This design was run with a modified .lib file in place of the original IHP SG13G2 PDK's. Gate delays, capacitances and power were changed (see the excerpt below), so these are not the results of the original IHP SG13G2. The PDK's .lef, .gds and wire RC files are unchanged.

### src/rtl/lcd_mmio_controller_if.sv
// CPU-side MMIO bus for the LCD controller: a write strobe with offset and byte data,
// plus the combinational STATUS readback.
interface lcd_mmio_controller_if;
  logic        wr_en;
  logic [1:0]  addr;
  logic [7:0]  wdata;
  logic [31:0] rdata;

  modport master (output wr_en, addr, wdata, input  rdata);
  modport slave  (input  wr_en, addr, wdata, output rdata);
endinterface

### src/rtl/lcd_mmio_controller.sv
// HD44780-style LCD driver: CPU byte writes are queued and replayed as
// setup / enable-pulse / hold / settle sequences on the LCD pins.
module lcd_mmio_controller #(
  parameter int FIFO_DEPTH        = 8,
  parameter int SETUP_CYCLES      = 2,
  parameter int PULSE_CYCLES      = 4,
  parameter int HOLD_CYCLES       = 2,
  parameter int CMD_WAIT_CYCLES   = 40,
  parameter int CLEAR_WAIT_CYCLES = 160
) (
  input  logic                  clk,
  input  logic                  rst_n,
  lcd_mmio_controller_if.slave  bus,
  output logic [7:0]            lcd_data,
  output logic [1:0]            lcd_ctrl,
  output logic                  lcd_enable,
  output logic                  busy
);

  function automatic int max_of(input int a, input int b);
    return (a > b) ? a : b;
  endfunction

  localparam int MAX_CYC = max_of(max_of(max_of(SETUP_CYCLES, PULSE_CYCLES),
                                         max_of(HOLD_CYCLES, CMD_WAIT_CYCLES)),
                                  CLEAR_WAIT_CYCLES);
  localparam int CNT_W  = $clog2(MAX_CYC) + 1;
  localparam int PTR_W  = $clog2(FIFO_DEPTH);
  localparam int FCNT_W = PTR_W + 1;

  localparam logic [1:0] ADDR_DATA   = 2'd0;
  localparam logic [1:0] ADDR_CMD    = 2'd1;
  localparam logic [1:0] ADDR_STATUS = 2'd2;
  localparam logic [1:0] ADDR_CTRL   = 2'd3;

  typedef enum logic [2:0] {S_IDLE, S_SETUP, S_PULSE, S_HOLD, S_WAIT} state_t;

  typedef struct packed {
    logic       rs;
    logic [7:0] data;
  } entry_t;

  entry_t              mem [FIFO_DEPTH];
  logic [PTR_W-1:0]    wr_ptr, rd_ptr;
  logic [FCNT_W-1:0]   count;
  logic                overflow;
  logic                full, empty;
  logic                push_req, push_ok, pop, clr_ovf;

  state_t              state, state_n;
  logic [CNT_W-1:0]    cnt, cnt_n;
  logic                enable_n;
  logic                rs;
  logic                is_clear;

  assign full     = (count == FCNT_W'(FIFO_DEPTH));
  assign empty    = (count == '0);
  assign push_req = bus.wr_en && (bus.addr == ADDR_DATA || bus.addr == ADDR_CMD);
  // A full queue can still take a byte on the edge the FSM pops one out.
  assign push_ok  = push_req && (!full || pop);
  assign clr_ovf  = bus.wr_en && (bus.addr == ADDR_CTRL) && bus.wdata[0];
  assign busy     = (state != S_IDLE) || !empty;
  assign lcd_ctrl = {rs, 1'b0};
  assign is_clear = !rs && (lcd_data == 8'h01 || lcd_data == 8'h02);

  // NOTE: queue storage has no reset; the pointers and count alone define what is valid.
  always_ff @(posedge clk) begin
    if (push_ok) mem[wr_ptr] <= entry_t'{rs: (bus.addr == ADDR_DATA), data: bus.wdata};
  end

  // NOTE: sequential state uses non-blocking assignments so every register samples pre-edge values.
  always_ff @(posedge clk or negedge rst_n) begin
    if (!rst_n) begin
      wr_ptr   <= '0;
      rd_ptr   <= '0;
      count    <= '0;
      overflow <= 1'b0;
    end else begin
      if (push_ok) wr_ptr <= wr_ptr + PTR_W'(1);
      if (pop)     rd_ptr <= rd_ptr + PTR_W'(1);
      case ({push_ok, pop})
        2'b10:   count <= count + FCNT_W'(1);
        2'b01:   count <= count - FCNT_W'(1);
        default: count <= count;
      endcase
      if (push_req && !push_ok) overflow <= 1'b1;
      else if (clr_ovf)         overflow <= 1'b0;
    end
  end

  // NOTE: every combinational output gets a default first so no path infers a latch.
  always_comb begin
    state_n  = state;
    cnt_n    = cnt;
    enable_n = lcd_enable;
    pop      = 1'b0;
    case (state)
      S_IDLE: begin
        if (!empty) begin
          pop     = 1'b1;
          cnt_n   = CNT_W'(SETUP_CYCLES - 1);
          state_n = S_SETUP;
        end
      end
      S_SETUP: begin
        if (cnt == '0) begin
          enable_n = 1'b1;
          cnt_n    = CNT_W'(PULSE_CYCLES - 1);
          state_n  = S_PULSE;
        end else begin
          cnt_n = cnt - CNT_W'(1);
        end
      end
      S_PULSE: begin
        if (cnt == '0) begin
          enable_n = 1'b0;
          cnt_n    = CNT_W'(HOLD_CYCLES - 1);
          state_n  = S_HOLD;
        end else begin
          cnt_n = cnt - CNT_W'(1);
        end
      end
      S_HOLD: begin
        if (cnt == '0) begin
          cnt_n   = is_clear ? CNT_W'(CLEAR_WAIT_CYCLES - 1) : CNT_W'(CMD_WAIT_CYCLES - 1);
          state_n = S_WAIT;
        end else begin
          cnt_n = cnt - CNT_W'(1);
        end
      end
      S_WAIT: begin
        if (cnt == '0) state_n = S_IDLE;
        else           cnt_n   = cnt - CNT_W'(1);
      end
      default: state_n = S_IDLE;
    endcase
  end

  // lcd_data/rs only move on the pop edge and are held through WAIT and IDLE.
  always_ff @(posedge clk or negedge rst_n) begin
    if (!rst_n) begin
      state      <= S_IDLE;
      cnt        <= '0;
      lcd_enable <= 1'b0;
      lcd_data   <= 8'h00;
      rs         <= 1'b0;
    end else begin
      state      <= state_n;
      cnt        <= cnt_n;
      lcd_enable <= enable_n;
      if (pop) begin
        lcd_data <= mem[rd_ptr].data;
        rs       <= mem[rd_ptr].rs;
      end
    end
  end

  always_comb begin
    bus.rdata = 32'h0;
    if (bus.addr == ADDR_STATUS) begin
      bus.rdata[0]    = full;
      bus.rdata[1]    = empty;
      bus.rdata[2]    = busy;
      bus.rdata[3]    = overflow;
      bus.rdata[15:8] = 8'(count);
    end
  end

endmodule

### src/flat_wrapper.sv
// flat-port wrapper written by rule: the top's interface ports become plain ports
module lcd_mmio_controller_flat 
#(
  parameter int FIFO_DEPTH        = 8,
  parameter int SETUP_CYCLES      = 2,
  parameter int PULSE_CYCLES      = 4,
  parameter int HOLD_CYCLES       = 2,
  parameter int CMD_WAIT_CYCLES   = 40,
  parameter int CLEAR_WAIT_CYCLES = 160
)
  (clk, rst_n, lcd_data, lcd_ctrl, lcd_enable, busy, bus_wr_en, bus_addr, bus_wdata, bus_rdata);
  lcd_mmio_controller_if bus_i ();
  input  logic clk;
  input  logic rst_n;
  output logic [7:0] lcd_data;
  output logic [1:0] lcd_ctrl;
  output logic lcd_enable;
  output logic busy;
  input wire logic [$bits(bus_i.wr_en)-1:0] bus_wr_en;
  input wire logic [$bits(bus_i.addr)-1:0] bus_addr;
  input wire logic [$bits(bus_i.wdata)-1:0] bus_wdata;
  output wire logic [$bits(bus_i.rdata)-1:0] bus_rdata;
  assign bus_i.wr_en = bus_wr_en;
  assign bus_i.addr = bus_addr;
  assign bus_i.wdata = bus_wdata;
  assign bus_rdata = bus_i.rdata;
  lcd_mmio_controller #(.FIFO_DEPTH(FIFO_DEPTH), .SETUP_CYCLES(SETUP_CYCLES), .PULSE_CYCLES(PULSE_CYCLES), .HOLD_CYCLES(HOLD_CYCLES), .CMD_WAIT_CYCLES(CMD_WAIT_CYCLES), .CLEAR_WAIT_CYCLES(CLEAR_WAIT_CYCLES)) u_core (.clk(clk), .rst_n(rst_n), .bus(bus_i), .lcd_data(lcd_data), .lcd_ctrl(lcd_ctrl), .lcd_enable(lcd_enable), .busy(busy));
endmodule
### config.mk
export PLATFORM = ihp-sg13g2
export DESIGN_NAME = lcd_mmio_controller_flat
export DESIGN_NICKNAME = d
export VERILOG_FILES = /design/src/rtl/lcd_mmio_controller_if.sv /design/src/rtl/lcd_mmio_controller.sv /design/src/flat_wrapper.sv
export SDC_FILE = /design/constraint.sdc
export NUM_CORES = 1
export LEC_CHECK = 0
export BUFFER_PORTS_ARGS = -buffer_cell sg13g2_buf_2
export CAP_MARGIN = 20
export CORE_MARGIN = 20
export CORE_UTILIZATION = 50
export CTS_BUF_LIST = sg13g2_buf_8
export CTS_CLUSTER_DIAMETER = 50
export CTS_CLUSTER_SIZE = 8
export DETAILED_ROUTE_END_ITERATION = 12
export HOLD_SLACK_MARGIN = 0.15
export LIB_FILES = /design/modified/sg13g2_stdcell_typ_1p20V_25C.lib
export PLACE_DENSITY_LB_ADDON = 0.12
export SLEW_MARGIN = 10
export SYNTH_ARGS = -nofsm -noshare
export SYNTH_HDL_FRONTEND = slang
export SYNTH_SLANG_ARGS = --single-unit
### constraint.sdc
create_clock -name clk -period 1.93 [get_ports clk]
set_input_delay 0.0965 -clock clk [delete_from_list [all_inputs] [get_ports clk]]
set_output_delay 0.0965 -clock clk [all_outputs]
set_load 0.01 [all_outputs]
### ihp-sg13g2_excerpts/config.mk
# Some lines of ihp-sg13g2/config.mk
# The design's config.mk overrides what is set with ?=.
export DONT_USE_CELLS += \
sg13g2_lgcp_1 \
sg13g2_sighold \
sg13g2_slgcp_1 \
sg13g2_dfrbp_2
export MIN_ROUTING_LAYER    ?= Metal2
export MAX_ROUTING_LAYER    ?= Metal5
### ihp-sg13g2_excerpts/tech.lef
# Some lines of ihp-sg13g2/lef/sg13g2_tech.lef
LAYER Metal1
  TYPE ROUTING ;
  DIRECTION HORIZONTAL ;
  PITCH 0.42 ;
  WIDTH 0.16 ;
END Metal1
LAYER Metal2
  TYPE ROUTING ;
  DIRECTION VERTICAL ;
  PITCH 0.48 ;
  WIDTH 0.20 ;
END Metal2
LAYER Metal3
  TYPE ROUTING ;
  DIRECTION HORIZONTAL ;
  PITCH 0.42 ;
  WIDTH 0.20 ;
END Metal3
LAYER Metal4
  TYPE ROUTING ;
  DIRECTION VERTICAL ;
  PITCH 0.48 ;
  WIDTH 0.20 ;
END Metal4
LAYER Metal5
  TYPE ROUTING ;
  DIRECTION HORIZONTAL ;
  PITCH 0.42 ;
  WIDTH 0.20 ;
END Metal5
# Some lines of ihp-sg13g2/lef/sg13g2_stdcell.lef
SITE CoreSite
  CLASS CORE ;
  SIZE 0.48 BY 3.78 ;
END CoreSite
### ihp-sg13g2_excerpts/setRC.tcl
# Some lines of ihp-sg13g2/setRC.tcl
# Resistance in kohm and capacitance in pF, per um of wire. Final timing uses extracted values instead.
set_layer_rc -layer Metal2 -resistance 2.53519E-03 -capacitance 1.69121E-04
set_layer_rc -layer Metal3 -resistance 1.54329E-03 -capacitance 1.82832E-04
set_layer_rc -layer Metal4 -resistance 6.31424E-04 -capacitance 1.66454E-04
set_layer_rc -layer Metal5 -resistance 6.84051E-04 -capacitance 8.57431E-05
set_wire_rc -signal -resistance 2.07259E-03 -capacitance 1.73072E-04
set_wire_rc -clock -resistance 2.48603E-03 -capacitance 1.44812E-04
### ihp-sg13g2_excerpts/modified/cells.lib
/* modified .lib (not the original values) */
/* An excerpt, not the whole library; the values are the modified ones that the flow read. Cells:
   for some kinds of gate, the type with the most instances after synthesis of the first run. It
   also covers part of the worst setup path after synthesis of the first run. Delay tables are given
   for some arcs of that path, cut to the rows and columns near its slews and loads. Where several
   tables fit an arc's edges, the slowest sets its delay; tables that set no delay on this path are
   left out. Further tables are examples, with their first few index points only. Everything else is
   left out. */
/* /design/modified/sg13g2_stdcell_typ_1p20V_25C.lib (modified) */
library (sg13g2_stdcell_typ_1p20V_25C) {
  delay_model : table_lookup;
  capacitive_load_unit (1,pf);
  leakage_power_unit : "1pW";
  time_unit : "1ns";
  voltage_unit : "1V";
  nom_voltage : 1.2;
  power_lut_template (POWER_7x7ds1) {
    variable_1 : input_transition_time;
    variable_2 : total_output_net_capacitance;
  }
  lu_table_template (TIMING_DELAY_7x7ds1) {
    variable_1 : input_net_transition;
    variable_2 : total_output_net_capacitance;
  }
  power_lut_template (passive_POWER_7x1ds1) {
    variable_1 : input_transition_time;
  }
  cell (sg13g2_a21oi_1) {
    area : 9.072;
    cell_leakage_power : 203.769;
    pin (Y) {
      direction : "output";
      function : "!((A1*A2)+B1)";
      timing () {
        related_pin : "A1";
        timing_sense : negative_unate;
        timing_type : combinational;
        cell_rise (TIMING_DELAY_7x7ds1) {
          index_1 ("0.0186, 0.0966, 0.174");
          index_2 ("0.001, 0.0234, 0.039");
          values ( \
            "0.0379973, 0.144749, 0.217676", \
            "0.0588447, 0.171041, 0.244311", \
            "0.0702566, 0.193146, 0.267349" \
          );
        }
      }
    }
    pin (A1) {
      direction : "input";
      capacitance : 0.00322489;
    }
    pin (A2) {
      direction : "input";
      capacitance : 0.00326295;
    }
    pin (B1) {
      direction : "input";
      capacitance : 0.00307977;
    }
  }
  cell (sg13g2_and2_1) {
    area : 9.072;
    cell_leakage_power : 140.362;
    pin (X) {
      direction : "output";
      function : "(A*B)";
    }
    pin (A) {
      direction : "input";
      capacitance : 0.0032799;
    }
    pin (B) {
      direction : "input";
      capacitance : 0.00327159;
    }
  }
  cell (sg13g2_and3_2) {
    area : 12.7008;
    pin (X) {
      direction : "output";
      function : "(A*B*C)";
      timing () {
        related_pin : "C";
        timing_sense : positive_unate;
        timing_type : combinational;
        cell_fall (TIMING_DELAY_7x7ds1) {
          index_1 ("0.0186, 0.0966");
          index_2 ("0.001, 0.0468");
          values ( \
            "0.0713129, 0.129628", \
            "0.106892, 0.165848" \
          );
        }
      }
    }
    pin (A) {
      direction : "input";
      capacitance : 0.00329525;
    }
    pin (B) {
      direction : "input";
      capacitance : 0.00325591;
    }
    pin (C) {
      direction : "input";
      capacitance : 0.00326091;
    }
  }
  cell (sg13g2_buf_1) {
    area : 7.2576;
    cell_leakage_power : 122.452;
    pin (X) {
      direction : "output";
      function : "A";
      internal_power () {
        related_pin : "A";
        rise_power (POWER_7x7ds1) {
          index_1 ("0.0186, 0.0966, 0.174");
          index_2 ("0.001, 0.0234");
          values ( \
            "0.00514298, 0.00551198", \
            "0.00489874, 0.0052012", \
            "0.00493294, 0.00515481" \
          );
        }
      }
    }
    pin (A) {
      direction : "input";
      capacitance : 0.00262553;
    }
  }
  cell (sg13g2_buf_16) {
    area : 45.36;
    pin (X) {
      direction : "output";
      function : "A";
      timing () {
        related_pin : "A";
        timing_sense : positive_unate;
        timing_type : combinational;
        cell_fall (TIMING_DELAY_7x7ds1) {
          index_1 ("0.0186, 0.0966, 0.174");
          index_2 ("0.001, 0.3744, 0.624");
          values ( \
            "0.0593355, 0.121786, 0.155393", \
            "0.0941476, 0.157815, 0.191339", \
            "0.117261, 0.182848, 0.216485" \
          );
        }
      }
    }
    pin (A) {
      direction : "input";
      capacitance : 0.0197779;
    }
  }
  cell (sg13g2_dfrbpq_1) {
    area : 48.9888;
    cell_leakage_power : 515.621;
    pin (Q) {
      direction : "output";
      function : "IQ";
      timing () {
        related_pin : "CLK";
        timing_sense : non_unate;
        timing_type : rising_edge;
        cell_fall (TIMING_DELAY_7x7ds1) {
          index_1 ("0.0186, 0.0966, 0.174");
          index_2 ("0.001, 0.0234");
          values ( \
            "0.118799, 0.161021", \
            "0.147758, 0.190077", \
            "0.167226, 0.209522" \
          );
        }
      }
    }
    pin (CLK) {
      direction : "input";
      capacitance : 0.00268659;
      internal_power () {
        rise_power (passive_POWER_7x1ds1) {
          index_1 ("0.0186, 0.0966, 0.174");
          values ( \
            "0.00961072, 0.00927463, 0.0092976" \
          );
        }
      }
    }
    pin (D) {
      direction : "input";
      capacitance : 0.00137703;
    }
    pin (RESET_B) {
      direction : "input";
      capacitance : 0.00493406;
    }
    ff (IQ,IQN) {
      clear : "RESET_B'";
      clocked_on : "CLK";
      next_state : "D";
    }
  }
  cell (sg13g2_inv_1) {
    area : 5.4432;
    cell_leakage_power : 80.6441;
    pin (Y) {
      direction : "output";
      function : "!(A)";
      timing () {
        related_pin : "A";
        timing_sense : negative_unate;
        timing_type : combinational;
        cell_rise (TIMING_DELAY_7x7ds1) {
          index_1 ("0.0186, 0.0966");
          index_2 ("0.001, 0.0234, 0.039");
          values ( \
            "0.0232381, 0.0959335, 0.144795", \
            "0.0450117, 0.143938, 0.194746" \
          );
        }
      }
    }
    pin (A) {
      direction : "input";
      capacitance : 0.0040431;
    }
  }
  cell (sg13g2_mux2_1) {
    area : 18.144;
    cell_leakage_power : 403.996;
    pin (X) {
      direction : "output";
      function : "(!S*A0)+(S*A1)";
      timing () {
        related_pin : "S";
        timing_sense : negative_unate;
        timing_type : combinational;
        when : "(A0 * !A1)";
        cell_fall (TIMING_DELAY_7x7ds1) {
          index_1 ("0.0186, 0.0966, 0.174");
          index_2 ("0.001, 0.0234");
          values ( \
            "0.163556, 0.241527", \
            "0.202951, 0.280836", \
            "0.228054, 0.305801" \
          );
        }
      }
      internal_power () {
        related_pin : "S";
        rise_power (POWER_7x7ds1) {
          index_1 ("0.0186, 0.0966");
          index_2 ("0.001, 0.0234, 0.039");
          values ( \
            "0.0119813, 0.0124837, 0.01252", \
            "0.0118608, 0.0123377, 0.0124148" \
          );
        }
      }
    }
    pin (A0) {
      direction : "input";
      capacitance : 0.00380935;
    }
    pin (A1) {
      direction : "input";
      capacitance : 0.00395192;
    }
    pin (S) {
      direction : "input";
      capacitance : 0.00691892;
    }
  }
  cell (sg13g2_nand2_1) {
    area : 7.2576;
    cell_leakage_power : 104.807;
    pin (Y) {
      direction : "output";
      function : "!(A*B)";
    }
    pin (A) {
      direction : "input";
      capacitance : 0.00366513;
    }
    pin (B) {
      direction : "input";
      capacitance : 0.00378221;
    }
  }
  cell (sg13g2_nand2b_2) {
    area : 14.5152;
    pin (Y) {
      direction : "output";
      function : "!(!A_N*B)";
      timing () {
        related_pin : "A_N";
        timing_sense : positive_unate;
        timing_type : combinational;
        cell_fall (TIMING_DELAY_7x7ds1) {
          index_1 ("0.0186, 0.0966, 0.174");
          index_2 ("0.001, 0.0468, 0.078");
          values ( \
            "0.100214, 0.223997, 0.303419", \
            "0.145641, 0.269691, 0.349215", \
            "0.176761, 0.302339, 0.381891" \
          );
        }
      }
    }
    pin (A_N) {
      direction : "input";
      capacitance : 0.00279359;
    }
    pin (B) {
      direction : "input";
      capacitance : 0.00713189;
    }
  }
  cell (sg13g2_nor3_1) {
    area : 9.072;
    cell_leakage_power : 131.216;
    pin (Y) {
      direction : "output";
      function : "!(A+B+C)";
    }
    pin (A) {
      direction : "input";
      capacitance : 0.0033723;
    }
    pin (B) {
      direction : "input";
      capacitance : 0.00338493;
    }
    pin (C) {
      direction : "input";
      capacitance : 0.00324661;
    }
  }
  cell (sg13g2_nor4_2) {
    area : 21.7728;
    pin (Y) {
      direction : "output";
      function : "!(A+B+C+D)";
      timing () {
        related_pin : "D";
        timing_sense : negative_unate;
        timing_type : combinational;
        cell_rise (TIMING_DELAY_7x7ds1) {
          index_1 ("0.0966, 0.174, 0.3294");
          index_2 ("0.001, 0.0468");
          values ( \
            "0.112498, 0.47519", \
            "0.135733, 0.510687", \
            "0.168232, 0.585507" \
          );
        }
      }
    }
    pin (A) {
      direction : "input";
      capacitance : 0.00644995;
    }
    pin (B) {
      direction : "input";
      capacitance : 0.00640322;
    }
    pin (C) {
      direction : "input";
      capacitance : 0.00635271;
    }
    pin (D) {
      direction : "input";
      capacitance : 0.00619805;
    }
  }
  cell (sg13g2_o21ai_1) {
    area : 9.072;
    cell_leakage_power : 165.898;
    pin (Y) {
      direction : "output";
      function : "!((A1+A2)*B1)";
      timing () {
        related_pin : "A1";
        timing_sense : negative_unate;
        timing_type : combinational;
        cell_rise (TIMING_DELAY_7x7ds1) {
          index_1 ("0.0186, 0.0966");
          index_2 ("0.001, 0.0234, 0.039");
          values ( \
            "0.0882308, 0.295188, 0.436899", \
            "0.12586, 0.337962, 0.480047" \
          );
        }
      }
    }
    pin (A1) {
      direction : "input";
      capacitance : 0.00323669;
    }
    pin (A2) {
      direction : "input";
      capacitance : 0.00320698;
    }
    pin (B1) {
      direction : "input";
      capacitance : 0.00308124;
    }
  }
  cell (sg13g2_or3_1) {
    area : 12.7008;
    cell_leakage_power : 191.419;
    pin (X) {
      direction : "output";
      function : "(A+B+C)";
    }
    pin (A) {
      direction : "input";
      capacitance : 0.00290554;
    }
    pin (B) {
      direction : "input";
      capacitance : 0.00283095;
    }
    pin (C) {
      direction : "input";
      capacitance : 0.00269145;
    }
  }
  cell (sg13g2_or3_2) {
    area : 14.5152;
    pin (X) {
      direction : "output";
      function : "(A+B+C)";
      timing () {
        related_pin : "A";
        timing_sense : positive_unate;
        timing_type : combinational;
        cell_fall (TIMING_DELAY_7x7ds1) {
          index_1 ("0.0186, 0.0966, 0.174");
          index_2 ("0.001, 0.0468");
          values ( \
            "0.213898, 0.330016", \
            "0.24881, 0.365684", \
            "0.274826, 0.392128" \
          );
        }
      }
    }
    pin (A) {
      direction : "input";
      capacitance : 0.00289597;
    }
    pin (B) {
      direction : "input";
      capacitance : 0.00282412;
    }
    pin (C) {
      direction : "input";
      capacitance : 0.00268432;
    }
  }
  cell (sg13g2_tiehi) {
    area : 7.2576;
    cell_leakage_power : 86.5185;
    pin (L_HI) {
      direction : "output";
      function : "1";
    }
  }
  cell (sg13g2_xnor2_1) {
    area : 14.5152;
    cell_leakage_power : 319.418;
    pin (Y) {
      direction : "output";
      function : "!(A^B)";
      timing () {
        related_pin : "A";
        timing_sense : non_unate;
        timing_type : combinational;
        cell_rise (TIMING_DELAY_7x7ds1) {
          index_1 ("0.0186, 0.0966, 0.174");
          index_2 ("0.001, 0.0234");
          values ( \
            "0.041341, 0.141675", \
            "0.0622727, 0.166123", \
            "0.0752759, 0.187239" \
          );
        }
      }
    }
    pin (A) {
      direction : "input";
      capacitance : 0.00680237;
    }
    pin (B) {
      direction : "input";
      capacitance : 0.00615686;
    }
  }
}
(results with the modified .lib)
# Word-level counts from Yosys, hierarchy flattened
# Memories as Yosys holds them, arrays and structs flattened. A register that Yosys moved wholly into a read port is not among the register bits.
# Index checks and enable logic that the tools add are counted.
dict set report totals {
  ff_bits 24
  latchBits 0
  mem_bits_rw 72
  rom_bits 0
  input_bits 13
  out_inout_bits 44
  wordCells 83
  mem_count 1
}
dict set report classes {
  add_sub_neg 5
  mul 0
  n_div 0
  n_lt_le_gt_ge 0
  eq_ne 18
  n_shift 0
  mux 25
  bitwise_logic 0
  reduce_logical 27
}
# memory words width read_ports rd_clocked_by_memory_dff wr line_no
set memory_table {}
lappend memory_table {u_core.mem 8 9 1 1 1 lcd_mmio_controller.sv:43} ;# entry_t mem [FIFO_DEPTH];
# operator n
set op_table {}
lappend op_table {{$mux 9} 5}
lappend op_table {{$pmux 9 s5} 1}
lappend op_table {{$mux 3} 5}
lappend op_table {{$pmux 3 s5} 1}
lappend op_table {{$logic_not 9->1} 1}
lappend op_table {{$sub 9x1->9 const B} 1}
lappend op_table {{$eq 8x1->1 const B} 1}
lappend op_table {{$eq 8x2->1 const B} 1}
lappend op_table {{$mux 1} 8}
lappend op_table {{$mux 4} 2}
lappend op_table {{$mux 8} 1}
lappend op_table {{$ne 2x1->1 const B} 4}
lappend op_table {{$pmux 4 s2} 1}
lappend op_table {{$add 3x1->3 const B} 2}
lappend op_table {{$eq 2x2->1 const B} 3}
lappend op_table {{$eq 3x2->1 const B} 2}
lappend op_table {{$logic_and 1x1->1} 6}
lappend op_table {{$reduce_and 3->1} 2}
lappend op_table {{$reduce_bool 2->1} 3}
lappend op_table {{$logic_not 1->1} 5}
lappend op_table {{$reduce_and 5->1} 1}
lappend op_table {{$reduce_bool 5->1} 1}
lappend op_table {{$add 4x1->4 const B} 1}
lappend op_table {{$eq 2x1->1 const B} 2}
lappend op_table {{other kinds (11)} 15}

# Longest topological paths before layout
# Gate-level depths: netlist of the first run.
dict set report logic_depth {
  word_depth 8
  mapped_depth 8
  ltp_nobuf 5
}

# Worst setup path before layout of the first run
# Ideal clock, no wire load.
dict set report synth_path {
  path_type {flip-flop to flip-flop}
  from {register u_core.state[2]}
  to {memory u_core.mem[0][8] (netlist bit)}
  setup_time_ns 0.096
  arrival_ns 1.282
  required_ns 1.834
  slack_ns 0.552
  path_stages_with_launch 8
  n_path_buf 2
  synth_period_minus_slack_ns 1.378
  cell_sequence {dfrbpq_1 > buf_16 > or3_2 > and3_2 > nand2b_2 > nor4_2 > buf_8 > mux2_1}
}
dict set report synth_between {
  elab_chain_len 6
}
# element line_no
set synth_rtl {}
lappend synth_rtl {{start: declaration} lcd_mmio_controller.sv:50} ;# state_t state, state_n;
lappend synth_rtl {{start signal: assignment} lcd_mmio_controller.sv:148} ;# state <= state_n;
lappend synth_rtl {{$logic_not 3->1} lcd_mmio_controller.sv:97} ;# case (state)
lappend synth_rtl {{$mux 1} lcd_mmio_controller.sv:97}
lappend synth_rtl {{$logic_or 1x1->1} lcd_mmio_controller.sv:60} ;# assign push_ok = push_req && (!full || pop);
lappend synth_rtl {{$logic_and 1x1->1} lcd_mmio_controller.sv:60}
lappend synth_rtl {{$mux 1} lcd_mmio_controller.sv:68} ;# if (push_ok) mem[wr_ptr] <= entry_t'{rs: (bus.addr == ADDR_DATA), data: bus.wdata};
lappend synth_rtl {{$mux 1 (not written as such)} lcd_mmio_controller.sv:68}
lappend synth_rtl {{end: declaration} lcd_mmio_controller.sv:43}
# No other way between the ends.

# Worst setup path after layout of the first run
dict set report layout_path {
  from {register u_core.state[1]}
  to {memory u_core.mem[6][8] (netlist bit)}
}
# Same word-level chain as after synthesis.

# Cells and area after synthesis of the first run, for the excerpt's cell types
# cell_type n total_area_um2
set synth_cells_by_type {}
lappend synth_cells_by_type {dfrbpq_1 105 5143.8}
lappend synth_cells_by_type {mux2_1 72 1306.4}
lappend synth_cells_by_type {buf_1 44 319.3}
lappend synth_cells_by_type {o21ai_1 24 217.7}
lappend synth_cells_by_type {nand2_1 24 174.2}
lappend synth_cells_by_type {a21oi_1 21 190.5}
lappend synth_cells_by_type {inv_1 13 70.8}
lappend synth_cells_by_type {xnor2_1 12 174.2}
lappend synth_cells_by_type {nor3_1 12 108.9}
lappend synth_cells_by_type {and2_1 9 81.6}
lappend synth_cells_by_type {nor4_2 5 108.9}
lappend synth_cells_by_type {or3_1 5 63.5}
lappend synth_cells_by_type {buf_16 1 45.4}
lappend synth_cells_by_type {nand2b_2 1 14.5}
lappend synth_cells_by_type {or3_2 1 14.5}
lappend synth_cells_by_type {and3_2 1 12.7}
lappend synth_cells_by_type {tiehi 1 7.3}
lappend synth_cells_by_type {{types not in the excerpt (23)} 106 1676.2}
lappend synth_cells_by_type {{all cells} 457 9730.4}

# Slew, load and delay along the worst setup path after synthesis of the first run
# Ideal clock, no wire load.
dict set report synth_path_start {
  path_type {flip-flop to flip-flop}
  launch_clock_arrival_ns 0.0000
}
# cell_type pins edge_in_out input_slew_ns fanout load_cap_pF arc_delay_ns out_arrival_ns
set synth_arcs {}
lappend synth_arcs {dfrbpq_1 {CLK -> Q} {rise -> fall} 0.0000 1 0.0194 0.1466 0.1466}
lappend synth_arcs {buf_16 {A -> X} {fall -> fall} 0.0519 9 0.0298 0.0790 0.2257}
lappend synth_arcs {or3_2 {A -> X} {fall -> fall} 0.0213 4 0.0131 0.2459 0.4716}
lappend synth_arcs {and3_2 {C -> X} {fall -> fall} 0.0727 3 0.0121 0.1103 0.5819}
lappend synth_arcs {nand2b_2 {A_N -> Y} {fall -> fall} 0.0319 5 0.0276 0.1798 0.7617}
lappend synth_arcs {nor4_2 {D -> Y} {fall -> rise} 0.1390 1 0.0101 0.1986 0.9603}
lappend synth_arcs {buf_8 {A -> X} {rise -> rise} 0.2049 9 0.0628 0.1418 1.1021}
lappend synth_arcs {mux2_1 {S -> X} {rise -> fall} 0.0483 1 0.0014 0.1799 1.2820}
dict set report synth_capture {
  arrival_ns 1.2820
  required_ns 1.8338
  slack_ns 0.5517
}

(results with the modified .lib)
==> results.yml, run 1 <==
critical_path:
  slowest_delay_ps: 300
  worstReg2RegStart: "u_core.state[1]$_DFFE_PN0P_"
  rrSetupSlack_ps: 290
  worstSetupStartpoint: "u_core.state[1]$_DFFE_PN0P_"
  ff2ff_path_depth: 6
  worst-path-max-fanout: 8
  cp-start-kind: "flop"
  crit_type: "reg2reg"
  path_cells: "or3_2, and3_2, nor2b_2, nand4_1, buf_1, mux2_1"
  critPathSlowestCell: "nand4_1"
  timing.rr.end: "u_core.mem[6][8]$_DFFE_PP_"
  end_kind: "flop"
  cp.buffers_inverters: 1
  crit_required_ps: 2060
  cp_top_family: "simple AND/OR/NAND/NOR gates"
  arrival_ps: 1770
power:
  ir_drop_mv: 14.84
  leakage_nw: 811.3
  power_density_nw_per_um2: 739.3
  total_power_w: 0.008094
logic_synthesis:
  ys_types: 40
  synthMuxAreaShare_pct: 20.47
  synth-warning-count: 1
  synth_comb_area_leader: "multiplexers"
  syn_inst: 457
  seq_area_frac_synth_pct: 52.86
  yosys.area_share.simple_pct: 10.95
  syn_area_um2: 9731
  avgSynthCellArea_um2: 21.29
  ys_seq_elements: 105
  synth_compound_area_share_pct: 6.095
  synth_xor_area_share_pct: 1.939
detailed_routing:
  drtIter0Drc: 163
  first_pass_iters: 4
  vias: 3511
  via_per_inst: 5.931
  finalWirelength_um: 16480
  dr.max_layer_used: "Metal4"
  wl_per_cell_um: 27.83
  route.detailed.drc: 0
  dr_wl_metal4_um: 341
  route.metal3.wl_um: 6969
  wl_metal2_um: 9165
  ant_nets: 0
global_route:
  grt_max_degree: 17
  grt_pass1_wl_um: 25700
  antenna_found_initial: 0
  grt_pass1_vias: 3754
  overflow: 0
  grt_usage_pct: 7.156
worst_hold_path:
  hold_end: "u_core.cnt[8]$_DFFE_PN0P_"
  min_from: "u_core.cnt[8]$_DFFE_PN0P_"
  hp-class: "reg2reg"
  whs_path_depth: 1
clock_tree:
  cts_root_buffer: "buf_8"
  postCtsSetupBuffers: 0
  h-tree-depth: 4
  cts.sinks: 105
  cts_resized: 0
  hold_buffers: 10
  clock_latency_ps: 230
  tritoncts: "done"
  clk_pin_slew_ps: 30
  ctsLongestPathBuffers: 2
  cts-buffers-inserted: 17
sta:
  tightest_slew_ps: 597.1
  finalSetupViolCount: 0
  period_share_pct: 85.07
  drv_fanout: 1
  skew_ps: 11.00
  hold_viol: 0
  fin_crit_ps: 1642
  max_freq_mhz: 609.0
  rsz0062_at_grt: "no"
  maxSlewHeadroom_pct: 76.19
  slew_violations: 0
  tns_ps: 0
run_status:
  status: "finished with violations"
  violations: "max-fanout violations"
final_layout:
  layout-drive-gt1-share_pct: 10.64
  fillerInstances: 968
  design_area_um2: 10950
  nets: 600
  synthToLayoutAreaGrowth_pct: 12.51
  diodes: 0
place:
  place_hpwl_um: 12700
  dpl-instance-area_um2: 10350
  gp_congestion: 0.4689
  io_buffer_count: 31
die:
  die_area_um2: 32220
  die_width_um: 179.5
  design.core.area_um2: 18940
  initial_core_util_pct: 51.37
  io_pins: 57
  die_h_um: 179.5
  rows: 36
  tap_cells: 0
flow_run:
  drv_cap: 0
==> synthesized netlist by cell type, drive strengths merged <==
master	number	share of area (%)
tiehi	1	0.075
nor2b	12	1.2
xor2	1	0.15
or4	1	0.15
dfrbpq	105	53
nand3	9	0.84
nor2	14	1.1
nand4	4	0.45
buf	65	6.8
nand2	24	1.8
mux2	72	13
mux4	18	7.0
xnor2	12	1.8
tielo	1	0.075
o21ai	24	2.2
and3	2	0.26
or2	3	0.28
a21oi	22	2.1
inv	13	0.73
nor3	13	1.3
nor4	8	1.5
and2	9	0.84
nand2b	3	0.34
a22oi	7	0.78
and4	1	0.15
a21o	4	0.52
a221oi	3	0.45
or3	6	0.80
==> sequential cells by signal, summed over array words and instances, names as in the netlist <==
name and count:
u_core.mem 72, u_core.cnt 9, u_core.lcd_data 8, u_core.count 4
u_core.rd_ptr 3, u_core.state 3, u_core.wr_ptr 3, u_core.lcd_enable 1
u_core.overflow 1, u_core.rs 1
==> metrics by stage <==
stage	instances	hold slack, ps	utilization, %	setup slack, ps
after floorplan	552	151.9	-	551.7
after global placement	558	234.5	54.62	370.2
after detailed placement	558	239.4	54.62	324.1
after CTS	592	245.2	57.80	309.0
after global routing	592	257.2	57.80	203.7
final	592	243.4	57.80	288.1
==> cell usage in the layout, fill, tap and decap left out, types with 12 or more instances in the layout <==
master / instances
buf_8: 18
dfrbpq_1: 105
o21ai_1: 24
nand2_1: 24
a21oi_1: 21
buf_1: 39
mux4_1: 18
tiehi: 72
nor2_1: 12
buf_2: 31
nor3_1: 12
xnor2_1: 12
mux2_1: 72
tielo: 25
inv_1: 20
==> routing by layer <==
metal | track usage, % | up-vias
Metal4 | 0.1137 | 0
Metal5 | 0 | -
Metal2 | 18.50 | 1605
Metal1 | - | 1855
Metal3 | 10.89 | 51
==> power breakdown <==
| part | switching [W] | internal, W |
|---|---|---|
| clock network | 0.000533 | 0.000592 |
| logic | 0.00107 | 0.00159 |
| registers | 0.000565 | 0.00374 |
==> area by class of cell <==
type                            instances  area, µm²  share of cell area, %
Multi-Input combinational cell        272       3839                  35.07
Inverter                               13      70.76                 0.6463
Tie cell                               97      704.0                  6.430
Sequential cell                       105       5144                  46.98
Clock buffer                           17      401.0                  3.663
Timing Repair Buffer                   81      751.2                  6.861
Clock inverter                          7      38.10                 0.3480
==> how the worst max path moves through the flow <==
| stage | cells after the start | end | slack (ps) |
|---|---|---|---|
| 5_1_grt | 6 | u_core.lcd_enable$_DFFE_PN0P_ | 200 |
| 2_1_floorplan | 7 | u_core.mem[0][8]$_DFFE_PP_ | 550 |
| 4_1_cts | 6 | u_core.mem[6][8]$_DFFE_PP_ | 310 |
| 6_report | 6 | u_core.mem[6][8]$_DFFE_PP_ | 290 |
| 3_3_place_gp | 6 | u_core.mem[1][7]$_DFFE_PP_ | 370 |
| 3_5_place_dp | 6 | u_core.mem[6][8]$_DFFE_PP_ | 320 |
==> cells by family after synthesis <==
| family | Yosys count |
|---|---|
| and+or+nand+nor | 109 |
| DFF | 105 |
| muxes | 90 |
| buffers and inverters | 78 |
| AOI/OAI and AO/OA | 60 |
| xor gates and xnor gates | 13 |
| other | 2 |
(Power assumes the default switching activity.)
==> inputs of run 2 (changes only) <==
CORE_MARGIN = 22   (was 20)
(results with the modified .lib)
==> run 2 against run 1 <==
  * The flow still finishes with violations (max-fanout violations)
  * Total power up 0.12%
  * Critical path type is now in2reg
  * Clock power about the same
  * Largest cell class unchanged
  * Maximum frequency down 3.2%
  * Combinational power about the same
==> results.yml, run 2 (same netlist as run 1, synthesis figures left out) <==
critical_path:
  ff2ff_path_depth: 6
  cp-start-kind: "input port"
  worst-path-max-fanout: 6
  crit_type: "in2reg"
  arrival_ps: 1830
  end_kind: "flop"
  rrSetupSlack_ps: 280
  crit_required_ps: 2060
power:
  ir_drop_mv: 6.975
  power_density_nw_per_um2: 738.6
  leakage_nw: 806.6
  total_power_w: 0.008104
final_layout:
  nets: 602
  final_cell_mix: "dfrbpq_1 (105), mux2_1 (72), tiehi (72)"
  diodes: 0
  layout-drive-gt1-share_pct: 11.45
  reg_top3: "u_core.mem: 72 flops, u_core.cnt: 9 flops, u_core.lcd_data: 8 flops"
  largest_register_ffs: 72
  regMostFlops: "u_core.mem"
  synthToLayoutAreaGrowth_pct: 12.75
  design_area_um2: 10970
  stdcell_count: 594
  final_common_cell: "dfrbpq_1"
global_route:
  antenna_found_initial: 0
  grt_max_degree: 17
  grt_usage_pct: 6.843
  grt_pass1_wl_um: 25930
  grt_pass1_vias: 3727
  gr-usage-metal4_pct: 0
  grt_use_metal3_pct: 10.73
  overflow: 0
  top_usage_layer: "Metal2"
  grt_use_metal2_pct: 17.42
detailed_routing:
  route.detailed.drc: 0
  finalWirelength_um: 16610
  wl_metal2_um: 9174
  wl_per_cell_um: 27.97
  dr_wl_metal4_um: 160
  via_per_inst: 5.951
  drtIter0Drc: 136
  vias: 3535
  first_pass_iters: 4
  ant_nets: 0
  route.metal3.wl_um: 7272
place:
  dpl-instance-area_um2: 10370
  io_buffer_count: 31
  placed_cells: 560
  place_hpwl_um: 12600
  gp_congestion: 0.5148
sta:
  tightest_slew_ps: 619.7
  drv_fanout: 1
  maxSlewHeadroom_pct: 75.29
  slew_violations: 0
  finalSetupViolCount: 0
  hold_slack_ps: 239.8
  hold_viol: 0
  fin_crit_ps: 1696
  rsz0062_at_grt: "no"
  skew_ps: 6.779
  max_freq_mhz: 589.7
  tns_ps: 0
  period_share_pct: 87.86
clock_tree:
  cts-buffers-inserted: 17
  h-tree-depth: 4
  postCtsSetupBuffers: 0
  clk_pin_slew_ps: 30
  ctsLongestPathBuffers: 2
  tritoncts: "done"
  clock_latency_ps: 230
  cts_resized: 0
  cts.sinks: 105
  cts_root_buffer: "buf_8"
flow_run:
  drv_cap: 0
die:
  die_width_um: 183.5
  die_area_um2: 33670
  design.core.area_um2: 18940
  die_h_um: 183.5
  io_pins: 57
  rows: 36
  initial_core_util_pct: 51.37
  tap_cells: 0
worst_hold_path:
  whs_path_depth: 4
  hp-class: "in2reg"
run_status:
  status: "finished with violations"
  violations: "max-fanout violations"
## run 2: cell types whose count changed in the layout (fill, tap and decap cells not counted)
| cell | change |
|---|---|
| buf_1 | -3 |
| buf_2 | +5 |
## run 2: cell type report
type	count	area (µm²)
flip-flops and latches	105	5144
tie cells	97	704.0
inverters	13	70.76
fillers	967	7971
clock buffers	17	401.0
multi-input cells	272	3839
clock inverters	7	38.10
repair buffers	83	774.7
## run 2: layer usage
layer	share of wire, %	up-vias
Metal1	-	1855
Metal2	55	1633
Metal3	44	45
Metal4	0.96	2
Metal5	0.030	-
## run 2: per-stage QoR
step | setup WS [ps] | util, %
final | 234.2 | 57.92
after global placement | 324.7 | 54.74
after global routing | 122.7 | 57.92
after floorplan | 551.7 | -
after detailed placement | 307.0 | 54.74
after CTS | 236.5 | 57.92
## run 2: path summary, 6_finish.rpt
check                                            startpoint                            to
max in group asynchronous                             rst_n     u_core.cnt[3]$_DFFE_PN0P_
worst max register to register  u_core.state[1]$_DFFE_PN0P_    u_core.mem[4][1]$_DFFE_PP_
worst min-delay path                              bus_wr_en   u_core.count[0]$_DFFE_PN0P_
worst max-delay path                            bus_addr[1]    u_core.mem[4][1]$_DFFE_PP_
worst min register to register    u_core.cnt[8]$_DFFE_PN0P_     u_core.cnt[8]$_DFFE_PN0P_
min in group asynchronous                             rst_n  u_core.rd_ptr[0]$_DFFE_PN0P_
## run 2: repair_timing
item / CTS / global route
endpoints found under the setup margin: 0 / 0
hold buffers: 10 / 0
endpoints found under the hold margin: 53 / 0
## run 2: report_power, final
part           total (W)  switching, W  internal [W]
logic            0.00268       0.00109       0.00159
registers        0.00429      0.000543       0.00374
clock network    0.00113      0.000540      0.000592
## run 2: worst max-delay path: stages
cell and delay (ps):
dlygate4sd3_1 340, buf_2 90, nor2b_2 210, nor2b_2 310, nand4_1 320, buf_1 250
mux2_1 210
==> inputs of run 3 (changes only) <==
clock period = 2.05 ns   (was 1.93 ns; I/O delays follow)
(results with the modified .lib)
==> run 3 against run 2 <==
  * The run still ends with max-fanout violations unresolved
  * Register-to-register slack better by 120 ps
  * Worst hold slack got worse by 73 ps
  * Combinational power fell by 7%
  * Global-route usage up 0.070 points
  * Non-clock buffer count down 4
  * Die area stayed put
  * Largest power group unchanged
==> results.yml, run 3 (same netlist as run 1, synthesis figures left out) <==
power:
  ir_drop_mv: 10.12
  leakage_nw: 811.7
  power_density_nw_per_um2: 698.1
detailed_routing:
  via_per_inst: 5.897
  ant_nets: 0
  route.detailed.drc: 0
  first_pass_iters: 4
  vias: 3479
  finalWirelength_um: 16830
  wl_per_cell_um: 28.53
  drtIter0Drc: 170
die:
  rows: 36
  die_width_um: 183.5
  die_area_um2: 33670
  design.core.area_um2: 18940
  tap_cells: 0
  io_pins: 57
  initial_core_util_pct: 51.37
  die_h_um: 183.5
critical_path:
  cp-start-kind: "input port"
  path_cells: "dlygate4sd3_1, buf_2, nor2b_2, nor2b_2, nand4_1, buf_1, mux2_1"
  arrival_ps: 1810
  crit_top_cell: "nor2b_2"
  end_kind: "flop"
  cp_top_family: "simple AND/OR/NAND/NOR gates"
  worst-path-max-fanout: 6
  crit_type: "in2reg"
  rrSetupSlack_ps: 400
  slowest_delay_ps: 340
  crit_required_ps: 2180
  critPathSlowestCell: "dlygate4sd3_1"
  cp.buffers_inverters: 3
final_layout:
  regMostFlops: "u_core.mem"
  layout-drive-gt1-share_pct: 11.53
  final_cell_mix: "dfrbpq_1 (105), mux2_1 (72), tiehi (72)"
  diodes: 0
  largest_register_ffs: 72
  fillerInstances: 969
  synthToLayoutAreaGrowth_pct: 12.21
  reg_top3: "u_core.mem: 72 flops, u_core.cnt: 9 flops, u_core.lcd_data: 8 flops"
  final_common_cell: "dfrbpq_1"
  nets: 598
  final_util_pct: 57.64
sta:
  slew_violations: 0
  tns_ps: 0
  period_share_pct: 82.04
  drv_fanout: 1
  rsz0062_at_grt: "no"
  tightest_slew_ps: 647.4
  hold_viol: 0
  layout_setup_ws_ps: 368.2
  fin_crit_ps: 1682
  skew_ps: 3.621
  max_freq_mhz: 594.6
  maxSlewHeadroom_pct: 74.18
  finalSetupViolCount: 0
place:
  io_buffer_count: 31
  pre_cts_slack_ps: 403.3
  gp_congestion: 0.5137
  place_hpwl_um: 12630
clock_tree:
  h-tree-depth: 4
  postCtsSetupBuffers: 0
  cts-buffers-inserted: 17
  cts.sinks: 105
  cts_resized: 0
  clock_latency_ps: 220
  ctsLongestPathBuffers: 2
  hold_buffers: 9
  clk_pin_slew_ps: 30
  tritoncts: "done"
  cts_root_buffer: "buf_8"
run_status:
  violations: "max-fanout violations"
  status: "finished with violations"
global_route:
  overflow: 0
  grt_max_degree: 17
  grt_usage_pct: 6.913
  antenna_found_initial: 0
  grt_pass1_vias: 3749
  grt_pass1_wl_um: 26160
worst_hold_path:
  hp-class: "in2reg"
flow_run:
  drv_cap: 0
run 3: cell types whose count changed in the layout (fill, tap and decap cells not counted):
| cell | change |
|---|---|
| buf_1 | -3 |
| buf_2 | +1 |
| buf_8 | -1 |
| dlygate4sd3_1 | -1 |
run 3: metal layers:
layer	vias to the layer above	wire length, µm	global-route usage, %
Metal5	-	0	0
Metal4	0	657	0.3481
Metal3	75	7465	10.67
Metal2	1561	8711	17.46
Metal1	1843	-	-
run 3: final cells by class:
type	count	area, µm²	area share (%)
sequential	105	5144	47.11
multi-input combinational	272	3839	35.16
timing repair buffer	79	722.1	6.613
tie	97	704.0	6.447
clock buffer	17	401.0	3.672
inverter	13	70.76	0.6481
clock inverter	7	38.10	0.3490
run 3: through the flow:
stage | power (W) | cell area [µm²] | hold WS, ps | instances
6_report | 0.007622 | 10920 | 166.8 | 590
4_1_cts | 0.007675 | 10920 | 152.2 | 590
3_3_place_gp | 0.006515 | 10330 | 231.2 | 557
5_1_grt | 0.008005 | 10920 | 161.4 | 590
3_5_place_dp | 0.006571 | 10330 | 235.2 | 557
2_1_floorplan | 0.006091 | 10420 | 157.9 | 552
run 3: report_power, final:
group          internal (W)  switching [W]
registers           0.00352       0.000522
logic               0.00149        0.00102
clock network      0.000558       0.000515
total               0.00557        0.00205
run 3: final timing paths:
check	start	end	cells after the start
min in group asynchronous	rst_n	u_core.lcd_data[1]$_DFFE_PN0P_	2
worst min-delay path	bus_wdata[4]	u_core.mem[5][4]$_DFFE_PP_	2
worst min register to register	u_core.count[3]$_DFFE_PN0P_	u_core.count[3]$_DFFE_PN0P_	1
max in group asynchronous	rst_n	u_core.rd_ptr[2]$_DFFE_PN0P_	4
worst max-delay path	bus_addr[1]	u_core.mem[6][1]$_DFFE_PP_	7
worst max register to register	u_core.state[1]$_DFFE_PN0P_	u_core.mem[1][7]$_DFFE_PP_	6
